## config.mk

```make
export PLATFORM = ihp-sg13g2
export DESIGN_NAME = div_clk_monitor_flat
export DESIGN_NICKNAME = d
export VERILOG_FILES = /design/src/rtl/div_mon_pkg.sv /design/src/rtl/div_clk_monitor_if.sv /design/src/rtl/div_clk_edge_det.sv /design/src/rtl/div_clk_monitor.sv /design/src/flat_wrapper.sv
export SDC_FILE = /design/constraint.sdc
export NUM_CORES = 1
export LEC_CHECK = 0
export BUFFER_PORTS_ARGS = -buffer_cell sg13g2_buf_2
export CAP_MARGIN = 20
export CORE_UTILIZATION = 55
export DETAILED_ROUTE_END_ITERATION = 10
export MAX_ROUTING_LAYER = Metal4
export PLACE_DENSITY = 0.89
export SETUP_SLACK_MARGIN = 0.02
export SKIP_CTS_REPAIR_TIMING = 1
export SLEW_MARGIN = 20
export SYNTH_ARGS = -nofsm -noshare
export SYNTH_HDL_FRONTEND = slang
export SYNTH_HIERARCHICAL = 1
export SYNTH_SLANG_ARGS = --single-unit
```

## constraint.sdc

```tcl
create_clock -name clk -period 1.5 [get_ports clk]
set_clock_uncertainty 0.05 [all_clocks]
set_input_delay 0.075 -clock clk [delete_from_list [all_inputs] [get_ports clk]]
set_output_delay 0.075 -clock clk [all_outputs]
set_load 0.1 [all_outputs]
```

## src/rtl/div_mon_pkg.sv

```systemverilog
// Shared types and default sizing for the divided-clock monitor.
package div_mon_pkg;

  localparam int unsigned CntWDefault      = 8;
  localparam int unsigned LockCountDefault = 4;

  typedef enum logic [1:0] {
    StIdle,
    StSync,
    StMeasure
  } state_t;

endpackage

```

## src/rtl/div_clk_monitor_if.sv

```systemverilog
// Control and measurement bundle between a divided-clock monitor and its user.
interface div_clk_monitor_if
  import div_mon_pkg::*;
#(
  parameter int unsigned CNT_W = CntWDefault
) ();

  logic             div_clk;
  logic             enable;
  logic [CNT_W-1:0] exp_period;
  logic             err_clr;
  logic [CNT_W-1:0] period;
  logic [CNT_W-1:0] high_time;
  logic             meas_valid;
  logic             locked;
  logic             err;

  modport master (
    output div_clk, enable, exp_period, err_clr,
    input  period, high_time, meas_valid, locked, err
  );

  modport slave (
    input  div_clk, enable, exp_period, err_clr,
    output period, high_time, meas_valid, locked, err
  );

endinterface

```

## src/rtl/div_clk_edge_det.sv

```systemverilog
// Registers div_clk (sampled as data on clk) and flags its 0->1 transitions.
module div_clk_edge_det (
  input  logic clk,
  input  logic rst,
  input  logic div_clk,
  output logic rise
);

  logic div_q;

  always_ff @(posedge clk) begin
    if (!rst) begin
      div_q <= 1'b0;
    end else begin
      div_q <= div_clk;
    end
  end

  assign rise = div_clk & ~div_q;

endmodule

```

## src/rtl/div_clk_monitor.sv

```systemverilog
// Measures period/high time of a divided clock in clk cycles and reports lock and sticky error.
// Define DIV_MON_DUTY_CHECK_EN to also flag div_clk duty cycles more than one sample off 50%.
module div_clk_monitor
  import div_mon_pkg::*;
#(
  parameter int unsigned CNT_W      = CntWDefault,
  parameter int unsigned LOCK_COUNT = LockCountDefault
) (
  input logic              clk,
  input logic              rst,
  div_clk_monitor_if.slave mon
);

  localparam int unsigned            MatchW   = $clog2(LOCK_COUNT + 1);
  localparam logic [MatchW-1:0]      MatchMax = MatchW'(LOCK_COUNT);
  localparam logic [CNT_W-1:0]       CntMax   = '1;
  localparam logic [CNT_W-1:0]       CntOne   = CNT_W'(1);

  state_t              state_q, state_d;
  logic [CNT_W-1:0]    cnt_q, cnt_d;
  logic [CNT_W-1:0]    hcnt_q, hcnt_d;
  logic [CNT_W-1:0]    period_q, period_d;
  logic [CNT_W-1:0]    high_q, high_d;
  logic                valid_q, valid_d;
  logic                locked_q, locked_d;
  logic                err_q, err_d;
  logic [MatchW-1:0]   match_q, match_d;
  logic [MatchW-1:0]   match_inc;
  logic                rise;
  logic                duty_bad;
  logic                err_set;

  div_clk_edge_det u_edge_det (
    .clk     (clk),
    .rst     (rst),
    .div_clk (mon.div_clk),
    .rise    (rise)
  );

`ifdef DIV_MON_DUTY_CHECK_EN
  logic [CNT_W:0] hi_x, lo_x;
  assign hi_x     = {1'b0, hcnt_q};
  assign lo_x     = {1'b0, cnt_q - hcnt_q};
  assign duty_bad = (hi_x > lo_x + 1'b1) || (lo_x > hi_x + 1'b1);
`else
  assign duty_bad = 1'b0;
`endif

  assign match_inc = (match_q == MatchMax) ? match_q : match_q + 1'b1;

  always_comb begin
    state_d  = state_q;
    cnt_d    = cnt_q;
    hcnt_d   = hcnt_q;
    period_d = period_q;
    high_d   = high_q;
    valid_d  = 1'b0;
    locked_d = locked_q;
    match_d  = match_q;
    err_set  = 1'b0;

    if (!mon.enable) begin
      state_d  = StIdle;
      cnt_d    = '0;
      hcnt_d   = '0;
      locked_d = 1'b0;
      match_d  = '0;
    end else begin
      unique case (state_q)
        StIdle: state_d = StSync;
        StSync: begin
          if (rise) begin
            cnt_d   = CntOne;
            hcnt_d  = CntOne;
            state_d = StMeasure;
          end
        end
        StMeasure: begin
          if (rise) begin
            period_d = cnt_q;
            high_d   = hcnt_q;
            valid_d  = 1'b1;
            cnt_d    = CntOne;
            hcnt_d   = CntOne;
            if (cnt_q == mon.exp_period && !duty_bad) begin
              match_d  = match_inc;
              locked_d = (match_inc == MatchMax);
            end else begin
              match_d  = '0;
              locked_d = 1'b0;
              err_set  = 1'b1;
            end
          end else if (cnt_q == CntMax) begin
            // No edge within the counter range: drop lock and resynchronise.
            err_set  = 1'b1;
            locked_d = 1'b0;
            match_d  = '0;
            cnt_d    = '0;
            hcnt_d   = '0;
            state_d  = StSync;
          end else begin
            cnt_d  = cnt_q + 1'b1;
            hcnt_d = hcnt_q + CNT_W'(mon.div_clk);
          end
        end
        default: state_d = StIdle;
      endcase
    end

    // A new error outranks a simultaneous clear.
    err_d = err_q;
    if (mon.err_clr) err_d = 1'b0;
    if (err_set)     err_d = 1'b1;
  end

  always_ff @(posedge clk) begin
    if (!rst) begin
      state_q  <= StIdle;
      cnt_q    <= '0;
      hcnt_q   <= '0;
      period_q <= '0;
      high_q   <= '0;
      valid_q  <= 1'b0;
      locked_q <= 1'b0;
      err_q    <= 1'b0;
      match_q  <= '0;
    end else begin
      state_q  <= state_d;
      cnt_q    <= cnt_d;
      hcnt_q   <= hcnt_d;
      period_q <= period_d;
      high_q   <= high_d;
      valid_q  <= valid_d;
      locked_q <= locked_d;
      err_q    <= err_d;
      match_q  <= match_d;
    end
  end

  assign mon.period     = period_q;
  assign mon.high_time  = high_q;
  assign mon.meas_valid = valid_q;
  assign mon.locked     = locked_q;
  assign mon.err        = err_q;

endmodule

```

## src/flat_wrapper.sv

```systemverilog
// flat-port wrapper written by rule: the top's interface ports become plain ports
module div_clk_monitor_flat import div_mon_pkg::*;
#(
  parameter int unsigned CNT_W      = CntWDefault,
  parameter int unsigned LOCK_COUNT = LockCountDefault
)
  (clk, rst, mon_div_clk, mon_enable, mon_exp_period, mon_err_clr, mon_period, mon_high_time, mon_meas_valid, mon_locked, mon_err);
  div_clk_monitor_if #(.CNT_W(CNT_W)) mon_i ();
  input logic clk;
  input logic rst;
  input wire logic [$bits(mon_i.div_clk)-1:0] mon_div_clk;
  input wire logic [$bits(mon_i.enable)-1:0] mon_enable;
  input wire logic [$bits(mon_i.exp_period)-1:0] mon_exp_period;
  input wire logic [$bits(mon_i.err_clr)-1:0] mon_err_clr;
  output wire logic [$bits(mon_i.period)-1:0] mon_period;
  output wire logic [$bits(mon_i.high_time)-1:0] mon_high_time;
  output wire logic [$bits(mon_i.meas_valid)-1:0] mon_meas_valid;
  output wire logic [$bits(mon_i.locked)-1:0] mon_locked;
  output wire logic [$bits(mon_i.err)-1:0] mon_err;
  assign mon_i.div_clk = mon_div_clk;
  assign mon_i.enable = mon_enable;
  assign mon_i.exp_period = mon_exp_period;
  assign mon_i.err_clr = mon_err_clr;
  assign mon_period = mon_i.period;
  assign mon_high_time = mon_i.high_time;
  assign mon_meas_valid = mon_i.meas_valid;
  assign mon_locked = mon_i.locked;
  assign mon_err = mon_i.err;
  div_clk_monitor #(.CNT_W(CNT_W), .LOCK_COUNT(LOCK_COUNT)) u_core (.clk(clk), .rst(rst), .mon(mon_i));
endmodule
```

## ihp-sg13g2_excerpts/config.mk

```make
# Excerpt of ihp-sg13g2/config.mk
# The design's config.mk overrides what is set with ?=.
export DONT_USE_CELLS += \
sg13g2_lgcp_1 \
sg13g2_sighold \
sg13g2_slgcp_1 \
sg13g2_dfrbp_2
export CORE_MARGIN ?= 17.5
export PLACE_DENSITY ?= 0.65
export MIN_ROUTING_LAYER    ?= Metal2
export MAX_ROUTING_LAYER    ?= Metal5
```

## ihp-sg13g2_excerpts/tech.lef

```lef
# Excerpt of ihp-sg13g2/lef/sg13g2_tech.lef
LAYER Metal1
  TYPE ROUTING ;
  DIRECTION HORIZONTAL ;
  PITCH 0.42 ;
  WIDTH 0.16 ;
END Metal1
LAYER Metal2
  TYPE ROUTING ;
  DIRECTION VERTICAL ;
  PITCH 0.48 ;
  WIDTH 0.20 ;
END Metal2
LAYER Metal3
  TYPE ROUTING ;
  DIRECTION HORIZONTAL ;
  PITCH 0.42 ;
  WIDTH 0.20 ;
END Metal3
LAYER Metal4
  TYPE ROUTING ;
  DIRECTION VERTICAL ;
  PITCH 0.48 ;
  WIDTH 0.20 ;
END Metal4
LAYER Metal5
  TYPE ROUTING ;
  DIRECTION HORIZONTAL ;
  PITCH 0.42 ;
  WIDTH 0.20 ;
END Metal5
# Excerpt of ihp-sg13g2/lef/sg13g2_stdcell.lef
SITE CoreSite
  CLASS CORE ;
  SIZE 0.48 BY 3.78 ;
END CoreSite
```

## ihp-sg13g2_excerpts/setRC.tcl

```tcl
# Excerpt of ihp-sg13g2/setRC.tcl
# Resistance in kohm and capacitance in pF, per um of wire. Final timing uses extracted values instead.
set_layer_rc -layer Metal2 -resistance 2.53519E-03 -capacitance 1.69121E-04
set_layer_rc -layer Metal3 -resistance 1.54329E-03 -capacitance 1.82832E-04
set_layer_rc -layer Metal4 -resistance 6.31424E-04 -capacitance 1.66454E-04
set_layer_rc -layer Metal5 -resistance 6.84051E-04 -capacitance 8.57431E-05
set_wire_rc -signal -resistance 2.07259E-03 -capacitance 1.73072E-04
set_wire_rc -clock -resistance 2.48603E-03 -capacitance 1.44812E-04
```

## ihp-sg13g2_excerpts/cells.lib

```liberty
/* An excerpt, not the whole library; the values are those that the flow read. It holds, for a
   selection of cell families, the type with the most instances after synthesis of run 1. Some cells
   of the worst setup path after layout of run 1 are included. Some of that path's arcs have their
   delay table, in full. Other cells, attributes and tables are omitted. */
/* ihp-sg13g2/lib/sg13g2_stdcell_typ_1p20V_25C.lib */
library (sg13g2_stdcell_typ_1p20V_25C) {
  delay_model : table_lookup;
  capacitive_load_unit (1,pf);
  leakage_power_unit : "1pW";
  time_unit : "1ns";
  voltage_unit : "1V";
  nom_temperature : 25;
  nom_voltage : 1.2;
  operating_conditions (sg13g2_stdcell_typ_1p20V_25C) {
    process : 1;
    temperature : 25;
    voltage : 1.2;
  }
  lu_table_template (TIMING_DELAY_7x7ds1) {
    variable_1 : input_net_transition;
    variable_2 : total_output_net_capacitance;
  }
  cell (sg13g2_a21oi_1) {
    area : 9.072;
    cell_leakage_power : 114.477;
    pin (Y) {
      direction : "output";
      function : "!((A1*A2)+B1)";
      timing () {
        related_pin : "A1";
        timing_sense : negative_unate;
        timing_type : combinational;
        cell_rise (TIMING_DELAY_7x7ds1) {
          index_1 ("0.0186, 0.0966, 0.174, 0.3294, 0.6408, 1.263, 2.5074");
          index_2 ("0.001, 0.0234, 0.039, 0.0648, 0.108, 0.18, 0.3");
          values ( \
            "0.0469102, 0.178703, 0.268736, 0.417645, 0.666346, 1.08112, 1.77306", \
            "0.0726478, 0.211162, 0.301619, 0.450773, 0.700058, 1.11469, 1.80719", \
            "0.0867366, 0.238452, 0.33006, 0.479457, 0.728737, 1.14493, 1.8359", \
            "0.104241, 0.286579, 0.384197, 0.536899, 0.787412, 1.20277, 1.8944", \
            "0.123357, 0.362764, 0.476565, 0.644055, 0.90416, 1.32262, 2.015", \
            "0.142695, 0.469674, 0.613915, 0.814119, 1.10644, 1.5496, 2.25152", \
            "0.167298, 0.610371, 0.806202, 1.06678, 1.42268, 1.93598, 2.69387" \
          );
        }
      }
    }
    pin (A1) {
      direction : "input";
      capacitance : 0.00301392;
    }
    pin (A2) {
      direction : "input";
      capacitance : 0.00304949;
    }
    pin (B1) {
      direction : "input";
      capacitance : 0.00287829;
    }
  }
  cell (sg13g2_and3_2) {
    area : 12.7008;
    pin (X) {
      direction : "output";
      function : "(A*B*C)";
      timing () {
        related_pin : "C";
        timing_sense : positive_unate;
        timing_type : combinational;
        cell_rise (TIMING_DELAY_7x7ds1) {
          index_1 ("0.0186, 0.0966, 0.174, 0.3294, 0.6408, 1.263, 2.5074");
          index_2 ("0.001, 0.0468, 0.078, 0.1296, 0.216, 0.36, 0.6");
          values ( \
            "0.125011, 0.213921, 0.259106, 0.331764, 0.452431, 0.652379, 0.985949", \
            "0.155033, 0.24422, 0.289768, 0.362592, 0.483089, 0.683346, 1.01735", \
            "0.177916, 0.268346, 0.313975, 0.386821, 0.507461, 0.707623, 1.04194", \
            "0.214039, 0.307874, 0.353932, 0.426961, 0.547623, 0.747927, 1.08125", \
            "0.269278, 0.368721, 0.416187, 0.488563, 0.609242, 0.809538, 1.14272", \
            "0.345158, 0.458917, 0.507058, 0.581662, 0.701029, 0.901316, 1.23455", \
            "0.446099, 0.582405, 0.6359, 0.712721, 0.834024, 1.0353, 1.36764" \
          );
        }
      }
    }
    pin (A) {
      direction : "input";
      capacitance : 0.00255446;
    }
    pin (B) {
      direction : "input";
      capacitance : 0.00252396;
    }
    pin (C) {
      direction : "input";
      capacitance : 0.00252784;
    }
  }
  cell (sg13g2_dfrbpq_1) {
    area : 48.9888;
    cell_leakage_power : 510.516;
    pin (Q) {
      direction : "output";
      function : "IQ";
    }
    pin (CLK) {
      direction : "input";
      capacitance : 0.00276968;
    }
    pin (D) {
      direction : "input";
      capacitance : 0.00141962;
    }
    pin (RESET_B) {
      direction : "input";
      capacitance : 0.00508666;
    }
    ff (IQ,IQN) {
      clear : "RESET_B'";
      clocked_on : "CLK";
      next_state : "D";
    }
  }
  cell (sg13g2_nand2_1) {
    area : 7.2576;
    cell_leakage_power : 81.2456;
    pin (Y) {
      direction : "output";
      function : "!(A*B)";
    }
    pin (A) {
      direction : "input";
      capacitance : 0.00288593;
    }
    pin (B) {
      direction : "input";
      capacitance : 0.00297812;
    }
  }
}
```

## The excerpt's cells in the synthesized netlist of run 1

Instances and area:

| library cell | count | total area (um^2) |
|---|---|---|
| dfrbpq_1 | 41 | 2,008.5 |
| nand2_1 | 30 | 217.7 |
| a21oi_1 | 29 | 263.1 |
| other types (24) | 125 | 1,268.2 |
| total | 225 | 3,757.5 |

## Worst setup path after layout of run 1, arc by arc

Loads are pin plus wire capacitance. Wire resistance can move a delay away from a plain table lookup.

- Path kind: register to register
- Clock arrival at the launching flip-flop: 0.2208 ns

Arc by arc:

| library cell | pins | transitions | input wire delay (ns) | input slew (ns) | fanout | output load (pF) | cell delay (ns) |
|---|---|---|---|---|---|---|---|
| dfrbpq_1 | CLK -> Q | rise -> rise | 0.0000 | 0.0456 | 8 | 0.0338 | 0.2633 |
| nor2b_1 | B_N -> Y | rise -> rise | 0.0005 | 0.1424 | 2 | 0.0063 | 0.1493 |
| and3_2 | C -> X | rise -> rise | 0.0000 | 0.0758 | 7 | 0.0342 | 0.2112 |
| buf_1 | A -> X | rise -> rise | 0.0007 | 0.0949 | 2 | 0.0072 | 0.1006 |
| buf_1 | A -> X | rise -> rise | 0.0000 | 0.0405 | 8 | 0.0342 | 0.1548 |
| buf_1 | A -> X | rise -> rise | 0.0005 | 0.1449 | 1 | 0.0034 | 0.1030 |
| nand2_1 | B -> Y | rise -> fall | 0.0000 | 0.0287 | 1 | 0.0044 | 0.0527 |
| a21oi_1 | A1 -> Y | fall -> rise | 0.0000 | 0.0539 | 1 | 0.0039 | 0.0760 |

- Arrival: 1.3336 ns
- Data required time: 1.5425 ns
- Slack: 0.2089 ns

==> impl_metrics.json, run 1 <==
{
  "cts_tree": "done",
  "fp.dieW_um": 118,
  "clk_path_buf_depth": 2,
  "placed_area_um2": 4330,
  "rsz0062_at_grt": "no",
  "clock-sinks": 41,
  "grt_pass1_wl_um": 10400,
  "setup_viol": 0,
  "ctsRootBufferMaster": "buf_4",
  "ys_ff_latch": 41,
  "totalWireLength_um": 6100,
  "routed_via_density": 5.24,
  "slowest_stage": "dfrbpq_1",
  "end_kind": "flip-flop",
  "max_freq_ghz": 0.775,
  "start_kind": "flip-flop",
  "synth_top_area_share_pct": 53.5,
  "internal-power_uw": 1740,
  "clkPwrFrac_pct": 23.5,
  "fillers": 316,
  "drv_cap": 0,
  "hpwl_um": 4950,
  "slowest_delay_ns": 0.26,
  "cp.required_ns": 1.54,
  "grt_antenna_before_repair": 0,
  "wl_per_cell_um": 19.1,
  "yosysMostFrequentCell": "dfrbpq_1",
  "power_density_nw_per_um2": 448,
  "yosys-top-cells-area": "dfrbpq_1, a21oi_1, nand2_1",
  "grtUsagemetal3_pct": 10.3,
  "grt_busiest_layer": "Metal2",
  "tns_ns": 0,
  "multiInputGateArea_um2": 1570,
  "seqPwrFrac_pct": 72.9,
  "yosysWarnings": 5,
  "synthCells": 225,
  "worst_pin_slew_ns": 0.239,
  "hold_path_class": "in -> reg",
  "drv_slew": 0,
  "area_delta_synth_final_pct": 20.9,
  "route.vias.total": 1672,
  "cts_buffers": 9,
  "nWellTaps": 0,
  "core_um2": 6520,
  "crit_type": "reg -> reg",
  "min_period_ns": 1.29,
  "regArea_um2": 2010,
  "clkTransAtPathRegs_ns": 0.05,
  "die_h_um": 118,
  "finalCritPeriodShare_pct": 86.1,
  "synth_common_cells": "dfrbpq_1, nand2_1, a21oi_1, nor2_1, nand2b_1",
  "grt_util_all_layers_pct": 9.33,
  "hp-start": "mon_enable",
  "route.detailed.drc": 0,
  "status": "complete, no violations",
  "r2r_setup_slack_ns": 0.21,
  "final_area_um2": 4540,
  "fin_util_pct": 69.7,
  "grt_pass1_vias": 1783,
  "arrival_ns": 1.33,
  "r2r-start": "u_core/state_q[1]",
  "cp-startpoint": "u_core/state_q[1]",
  "antenna_cells": 0,
  "hold_viol": 0,
  "place_congestion": 0.634,
  "slew_headroom_pct": 90.5,
  "drive_gt1_share_pct": 14.4,
  "num_rows": 21,
  "synth-main-ff-cell": "dfrbpq_1",
  "synth_cell_types": 27,
  "cts-htree-levels": 3,
  "avgSynthCellArea_um2": 16.7,
  "grt-ovfl-total": 0,
  "numPortBuffers": 31,
  "p_sw_share_pct": 14.3,
  "yosysTopAreaCell": "dfrbpq_1",
  "grt_max_degree": 9,
  "grt_util_metal2_pct": 16.8,
  "p_comb_share_pct": 3.6,
  "fin_nets": 327,
  "grt_use_metal4_pct": 0.448,
  "syn_area_um2": 3760,
  "drt-initial-drc-count": 88,
  "initial_core_util_pct": 57.7,
  "p_sw_uw": 292,
  "total_leakage_power_uw": 0.145,
  "drt-pass1-iter-count": 4,
  "finalPower_uw": 2040,
  "clock_latency_ns": 0.22,
  "die-area_um2": 13800,
  "boundaryPins": 32,
  "worst_path_most_repeated_cell": "buf_1",
  "drv_fanout": 0,
  "cp_max_fo": 8,
  "ys_seq_area_share_pct": 53.5,
  "antenna_left": 0,
  "vdd_drop_max_uv": 3970,
  "crit_chain": "nor2b_1 -> and3_2 -> buf_1 -> buf_1 -> buf_1 -> nand2_1 -> a21oi_1"
}
layout by cell type, fill, tap and decap left out:
cell,instances
dfrbpq_1,41
tiehi,41
buf_2,31
nand2_1,30
a21oi_1,29
nor2_1,22
nand2b_1,19
inv_1,14
buf_1,13
buf_4,10
xor2_1,10
xnor2_1,10
nand3_1,9
nand4_1,8
o21ai_1,7
and2_1,5
dlygate4sd3_1,3
nor2b_1,2
nand3b_1,2
nor3_1,2
a22oi_1,2
a221oi_1,2
and3_2,1
and2_2,1
nor3_2,1
a21o_1,1
or2_1,1
buf_8,1
nor2b_2,1
layout make-up:
type / count / area share [%]
Sequential cell: 41 / 44.2
Multi-Input combinational cell: 165 / 34.5
Inverter: 7 / 0.839
Clock inverter: 7 / 0.839
Clock buffer: 9 / 2.88
Timing Repair Buffer: 49 / 10.2
Tie cell: 41 / 6.55
through the flow:
stage               setup WS [ns]  instances  hold slack [ns]
floorplan                   0.402        264            0.112
global placement            0.255        299            0.208
detailed placement          0.170        300            0.209
CTS                         0.145        316          -0.0323
global route               0.0582        319          0.00822
finish                      0.209        319           0.0124
worst max-delay path: cells and delay by family (launching register included):
family / cells / cell delay, ns
DFF: 1 / 0.26
AOI/OAI and AO/OA: 1 / 0.08
buffers and inverters: 3 / 0.35
and+or+nand+nor: 3 / 0.41
sequential cells by signal (all words and copies together) (netlist names):
signal                   count
u_core/cnt_q                 8
u_core/hcnt_q                8
u_core/match_q               3
u_core/mon.err               1
u_core/mon.high_time         8
u_core/mon.locked            1
u_core/mon.meas_valid        1
u_core/mon.period            8
u_core/state_q               2
u_core/u_edge_det/div_q      1
cell families after synthesis:
logic type | count (synthesis) | share of synthesized area, %
and+or+nand+nor | 104 | 23.6
DFF | 41 | 53.5
xor gates and xnor gates | 20 | 7.73
AOI/OAI and AO/OA | 41 | 10.4
buffers and inverters | 17 | 4.44
other | 2 | 0.386
layer usage:
layer | wire length, µm | vias to the layer above
Metal1 | - | 922
Metal2 | 3190 | 713
Metal3 | 2690 | 37
Metal4 | 229 | 0
Metal5 | 0 | -
power by group through the flow:
stage	sequential (µW)	clock (µW)	combinational, µW
CTS	1480	498	67.0
finish	1480	477	73.6
global placement	1500	0	65.4
floorplan	1500	0	48.1
detailed placement	1500	0	66.9
global route	1480	542	84.4
path summary, 6_finish.rpt:
kind | end | cells past startpoint
worst max-delay path | u_core/mon.period[7] | 7
worst min-delay path | u_core/state_q[1] | 3
worst min register to register | u_core/mon.locked | 2
worst max register to register | u_core/mon.period[7] | 7
Note: power is estimated with default switching activity, not from simulation.
==> inputs of run 2 (changes only) <==
BUFFER_PORTS_ARGS = not set   (was -buffer_cell sg13g2_buf_2)
CELL_PAD_IN_SITES_DETAIL_PLACEMENT = 1   (was not set)
CELL_PAD_IN_SITES_GLOBAL_PLACEMENT = 1   (was not set)
CORE_UTILIZATION = 53   (was 55)
DONT_BUFFER_PORTS = 1   (was not set)
PLACE_DENSITY = 0.95   (was 0.89)
clock period = 1.55 ns   (was 1.5 ns; I/O delays follow)
==> run 2 against run 1 <==
Via count is 9.7% higher. Non-clock buffer count is 14 lower. Highest routed layer unchanged. Sequential cell count stayed put. Largest cell class unchanged. Core utilization is 3.7 points lower. Critical path type unchanged. First-iteration DRC count is 86% higher. Wire length is 49% higher. Maximum frequency is 9.4% lower.
==> impl_metrics.json, run 2 (synthesized netlist as in run 1, its figures left out) <==
{
  "drt-pass1-iter-count": 4,
  "numPortBuffers": 0,
  "placed_area_um2": 4130,
  "route.detailed.drc": 0,
  "end_kind": "flip-flop",
  "crit_type": "reg -> reg",
  "fin_nets": 313,
  "ctsRootBufferMaster": "buf_4",
  "drv_slew": 0,
  "start_kind": "flip-flop",
  "grt_antenna_before_repair": 0,
  "slew_headroom_pct": 82.4,
  "clock_latency_ns": 0.23,
  "final_area_um2": 4380,
  "fp.dieW_um": 119,
  "status": "complete, no violations",
  "total_leakage_power_uw": 0.119,
  "clock-sinks": 41,
  "cp.required_ns": 1.59,
  "grt_max_degree": 9,
  "setup_viol": 0,
  "tns_ns": 0,
  "drt-initial-drc-count": 164,
  "route.vias.total": 1835,
  "hold_viol": 0,
  "drive_gt1_share_pct": 3.93,
  "slowest_stage": "dfrbpq_1",
  "stdcell_count": 305,
  "arrival_ns": 1.47,
  "wl_per_cell_um": 29.7,
  "crit_chain": "nand4_1 -> o21ai_1 -> and2_2 -> nand3b_1 -> a21oi_1",
  "nWellTaps": 0,
  "grt_util_all_layers_pct": 12.1,
  "die_h_um": 119,
  "area_delta_synth_final_pct": 16.6,
  "clk_path_buf_depth": 2,
  "cts-htree-levels": 3,
  "grt_pass1_vias": 1855,
  "grt-ovfl-total": 0,
  "clkTransAtPathRegs_ns": 0.05,
  "slowest_delay_ns": 0.29,
  "cts_buffers": 9,
  "final_cell_mix": "dfrbpq_1, tiehi, buf_1, nand2_1, a21oi_1",
  "max_freq_ghz": 0.701,
  "cp_max_fo": 8,
  "hpwl_um": 5790,
  "min_period_ns": 1.43,
  "die-area_um2": 14200,
  "totalWireLength_um": 9060,
  "place_congestion": 0.544,
  "core_um2": 6630,
  "drv_fanout": 0,
  "dp_cells": 284,
  "path_delay_family": "simple AND/OR/NAND/NOR gates",
  "vdd_drop_max_uv": 3250,
  "path_buf_inv": 0,
  "antenna_cells": 0,
  "antenna_left": 0,
  "drv_cap": 0,
  "worst_pin_slew_ns": 0.441,
  "num_rows": 21,
  "cts_tree": "done",
  "initial_core_util_pct": 56.7,
  "hold_path_class": "in -> reg",
  "grt_pass1_wl_um": 13200,
  "rsz0062_at_grt": "no",
  "routed_via_density": 6.02,
  "boundaryPins": 32,
  "finalCritPeriodShare_pct": 92.0,
  "power_density_nw_per_um2": 459
}
-- run 2: cell types whose count changed in the layout (fill, tap and decap cells not counted) --
| cell | before | now |
|---|---|---|
| and3_2 | 1 | 0 |
| buf_8 | 1 | 0 |
| buf_1 | 13 | 30 |
| and3_1 | 0 | 1 |
| buf_4 | 10 | 9 |
| dlygate4sd3_1 | 3 | 5 |
| buf_2 | 31 | 0 |
-- run 2: per-stage QoR --
step | power, µW | setup WS, ns | util [%] | hold WS, ns
after global routing | 2070 | 0.0215 | 66.1 | 0.0424
after floorplan | 1500 | 0.452 | - | 0.114
final | 2010 | 0.124 | 66.1 | 0.0205
after detailed placement | 1510 | 0.282 | 62.3 | 0.121
after global placement | 1510 | 0.339 | 62.3 | 0.119
after CTS | 1990 | 0.214 | 64.8 | -0.128
-- run 2: layout make-up --
| type | count | area, µm² |
|---|---|---|
| Clock buffer | 9 | 131 |
| Clock inverter | 7 | 38.1 |
| Fill cell | 443 | 2250 |
| Inverter | 7 | 38.1 |
| Multi-Input combinational cell | 165 | 1570 |
| Sequential cell | 41 | 2010 |
| Tie cell | 41 | 298 |
| Timing Repair Buffer | 35 | 299 |
-- run 2: per-layer routing --
metal | GRT usage (%) | vias to the layer above | wire length, µm
Metal5 | - | - | 0
Metal4 | 0.234 | 0 | 238
Metal3 | 11.2 | 47 | 3460
Metal2 | 25.1 | 893 | 5360
Metal1 | - | 895 | -
-- run 2: worst min-delay path: stages --
cell	delay, ns
and2_1	0.06
a221oi_1	0.10
nor2_1	0.04
-- run 2: where the power goes --
part / internal, µW / total [µW] / switching [µW]
Sequential: 1430 / 1430 / 3.59
Combinational: 22.8 / 70.2 / 47.5
Clock: 228 / 507 / 279
-- run 2: final timing paths --
kind	startpoint	endpoint	slack, ns	cells past startpoint
min reg2reg	u_core/mon.high_time[6]	u_core/mon.high_time[6]	0.26	2
max reg2reg	u_core/cnt_q[1]	u_core/mon.err	0.12	5
min	mon_div_clk	u_core/hcnt_q[0]	0.02	3
max	u_core/cnt_q[1]	u_core/mon.err	0.12	5
==> inputs of run 3 (changes only) <==
ABC_AREA = 1   (was not set)
CORE_UTILIZATION = 52   (was 53)
==> run 3 against run 2 <==
Clock-buffer cell count did not move. Critical path type is now in -> reg. Largest power group unchanged. Worst hold slack improved by 0.0029 ns. Core utilization fell by 2.8 points. Largest cell class unchanged. The run now ends with max-fanout violations unresolved.
==> impl_metrics.json, run 3 <==
{
  "rsz0062_at_grt": "no",
  "clk_path_buf_depth": 2,
  "grt_util_all_layers_pct": 9.99,
  "wl_per_cell_um": 21.8,
  "drive_gt1_share_pct": 13.7,
  "internal-power_uw": 1690,
  "worst_path_most_repeated_cell": "nand2_2",
  "finalCritPeriodShare_pct": 90.7,
  "die-area_um2": 14500,
  "slowest_delay_ns": 0.60,
  "drt-initial-drc-count": 96,
  "status": "finished with violations",
  "clock-sinks": 41,
  "numPortBuffers": 0,
  "cts_buffers": 9,
  "wl_metal2_um": 4170,
  "cp.required_ns": 1.58,
  "seqPwrFrac_pct": 72.2,
  "grt-ovfl-total": 0,
  "ys_seq_area_share_pct": 53.0,
  "synth_common_cells": "dfrbpq_1, inv_1, a21oi_1, nand2_1, o21ai_1",
  "antenna_left": 0,
  "fp.dieW_um": 120,
  "hpwl_um": 5550,
  "layout_commonest_cell": "inv_1",
  "cp_max_fo": 16,
  "arrival_ns": 1.44,
  "top_layer": "Metal4",
  "cts_tree": "done",
  "worst_pin_slew_ns": 0.420,
  "end_kind": "flip-flop",
  "grt_pass1_wl_um": 11400,
  "synth-main-ff-cell": "dfrbpq_1",
  "yosysWarnings": 5,
  "drv_cap": 0,
  "ys_ff_latch": 41,
  "grt_pass1_vias": 1780,
  "slew_headroom_pct": 83.3,
  "p_sw_share_pct": 15.4,
  "start_kind": "input pin",
  "clkPwrFrac_pct": 23.6,
  "antenna_cells": 0,
  "grt_max_degree": 20,
  "ctsRootBufferMaster": "buf_4",
  "clkTransAtPathRegs_ns": 0.04,
  "drv_slew": 0,
  "nWellTaps": 0,
  "finalPower_uw": 2000,
  "route.detailed.drc": 0,
  "routed-wl-metal4_um": 194,
  "wl_metal3_um": 2780,
  "totalWireLength_um": 7150,
  "crit_type": "in -> reg",
  "vdd_drop_max_uv": 6440,
  "p_sw_uw": 308,
  "tns_ns": 0,
  "p_comb_share_pct": 4.3,
  "total_leakage_power_uw": 0.138,
  "boundaryPins": 32,
  "place_congestion": 0.563,
  "final_cell_mix": "inv_1, dfrbpq_1, tiehi, a21oi_1, nand2_1",
  "synth_top_area_share_pct": 53.0,
  "slowest_stage": "dlygate4sd3_1",
  "violations": "max-fanout violations",
  "fillers": 515,
  "syn_area_um2": 3790,
  "yosysTopAreaCell": "dfrbpq_1",
  "power_density_nw_per_um2": 447,
  "routed_via_density": 5.31,
  "yosys-top-cells-area": "dfrbpq_1, a21oi_1, inv_1",
  "num_rows": 22,
  "hold_path_class": "in -> reg",
  "max_freq_ghz": 0.712,
  "core_um2": 7070,
  "synthCells": 248,
  "crit_chain": "dlygate4sd3_1 -> nand2_2 -> inv_1 -> nand2_2 -> nor3_1",
  "cts-htree-levels": 3,
  "min_period_ns": 1.41,
  "hold_viol": 0,
  "clock_latency_ns": 0.23,
  "drv_fanout": 1,
  "drt-pass1-iter-count": 4,
  "route.vias.total": 1743,
  "synth_cell_types": 27,
  "avgSynthCellArea_um2": 15.3,
  "setup_viol": 0,
  "area_delta_synth_final_pct": 18.1,
  "yosysMostFrequentCell": "dfrbpq_1",
  "initial_core_util_pct": 53.6,
  "die_h_um": 120,
  "fin_nets": 336,
  "grt_antenna_before_repair": 0
}
==> run 3: cell types whose count changed in the layout (fill, tap and decap cells not counted), sizes merged, moves of 6 or more <==
cell	delta
o21ai	+15
nand2b	-15
nand2	+7
xor2	-8
buf	-7
xnor2	-7
nor3	+14
and2	-6
inv	+38
nand4	-8
==> run 3: logic make-up (layout without fill, tap and decap cells) <==
logic type	count (synthesis)	in the layout	synth area share (%)
simple gates	95	95	22.9
xor+xnor	5	5	1.92
other cells	2	41	0.383
buf+inv	50	91	8.34
compound gates	55	55	13.4
flops	41	41	53.0
==> run 3: critical path: cells and delay by family <==
| family | cells | cell delay, ns |
|---|---|---|
| AND/OR/NAND/NOR | 3 | 0.54 |
| buffers and inverters | 2 | 0.81 |
==> run 3: per-stage QoR <==
stage	hold WS [ns]	worst slack [ns]	cell area, µm²	std cells	utilization (%)
after floorplan	0.103	0.579	4070	287	-
after CTS	-0.130	0.358	4360	321	61.7
after global placement	0.108	0.440	4190	305	59.3
after detailed placement	0.111	0.398	4190	305	59.3
after global routing	0.0204	0.0234	4470	328	63.3
final	0.0235	0.145	4470	328	63.3
==> run 3: worst paths after layout <==
check / slack [ns] / to / start / depth (start not counted)
worst max-delay path: 0.14 / u_core/hcnt_q[5] / rst / 5
worst min-delay path: 0.02 / u_core/mon.meas_valid / mon_div_clk / 4
worst max register to register: 0.29 / u_core/mon.high_time[2] / u_core/u_edge_det/div_q / 7
worst min register to register: 0.24 / u_core/mon.period[4] / u_core/mon.period[4] / 2
==> run 3: per-layer routing <==
metal	global-route usage (%)	up-vias
Metal2	20.5	776
Metal3	9.63	29
Metal5	-	-
Metal4	0	0
Metal1	-	938
==> run 3: power groups by stage <==
stage / sequential [µW] / clock [µW] / combinational, µW
after floorplan: 1470 / 0 / 51.4
after global placement: 1460 / 0 / 65.0
after detailed placement: 1460 / 0 / 67.6
after CTS: 1440 / 483 / 68.3
after global routing: 1440 / 531 / 96.0
final: 1440 / 471 / 85.5
==> run 3: final cells by class <==
class	instances	area (µm²)	share of cell area, %
inverter	45	267	5.97
timing repair buffer	30	281	6.29
sequential	41	2010	44.9
clock inverter	7	38.1	0.852
tie	41	298	6.66
multi-input combinational	155	1450	32.4
clock buffer	9	131	2.92
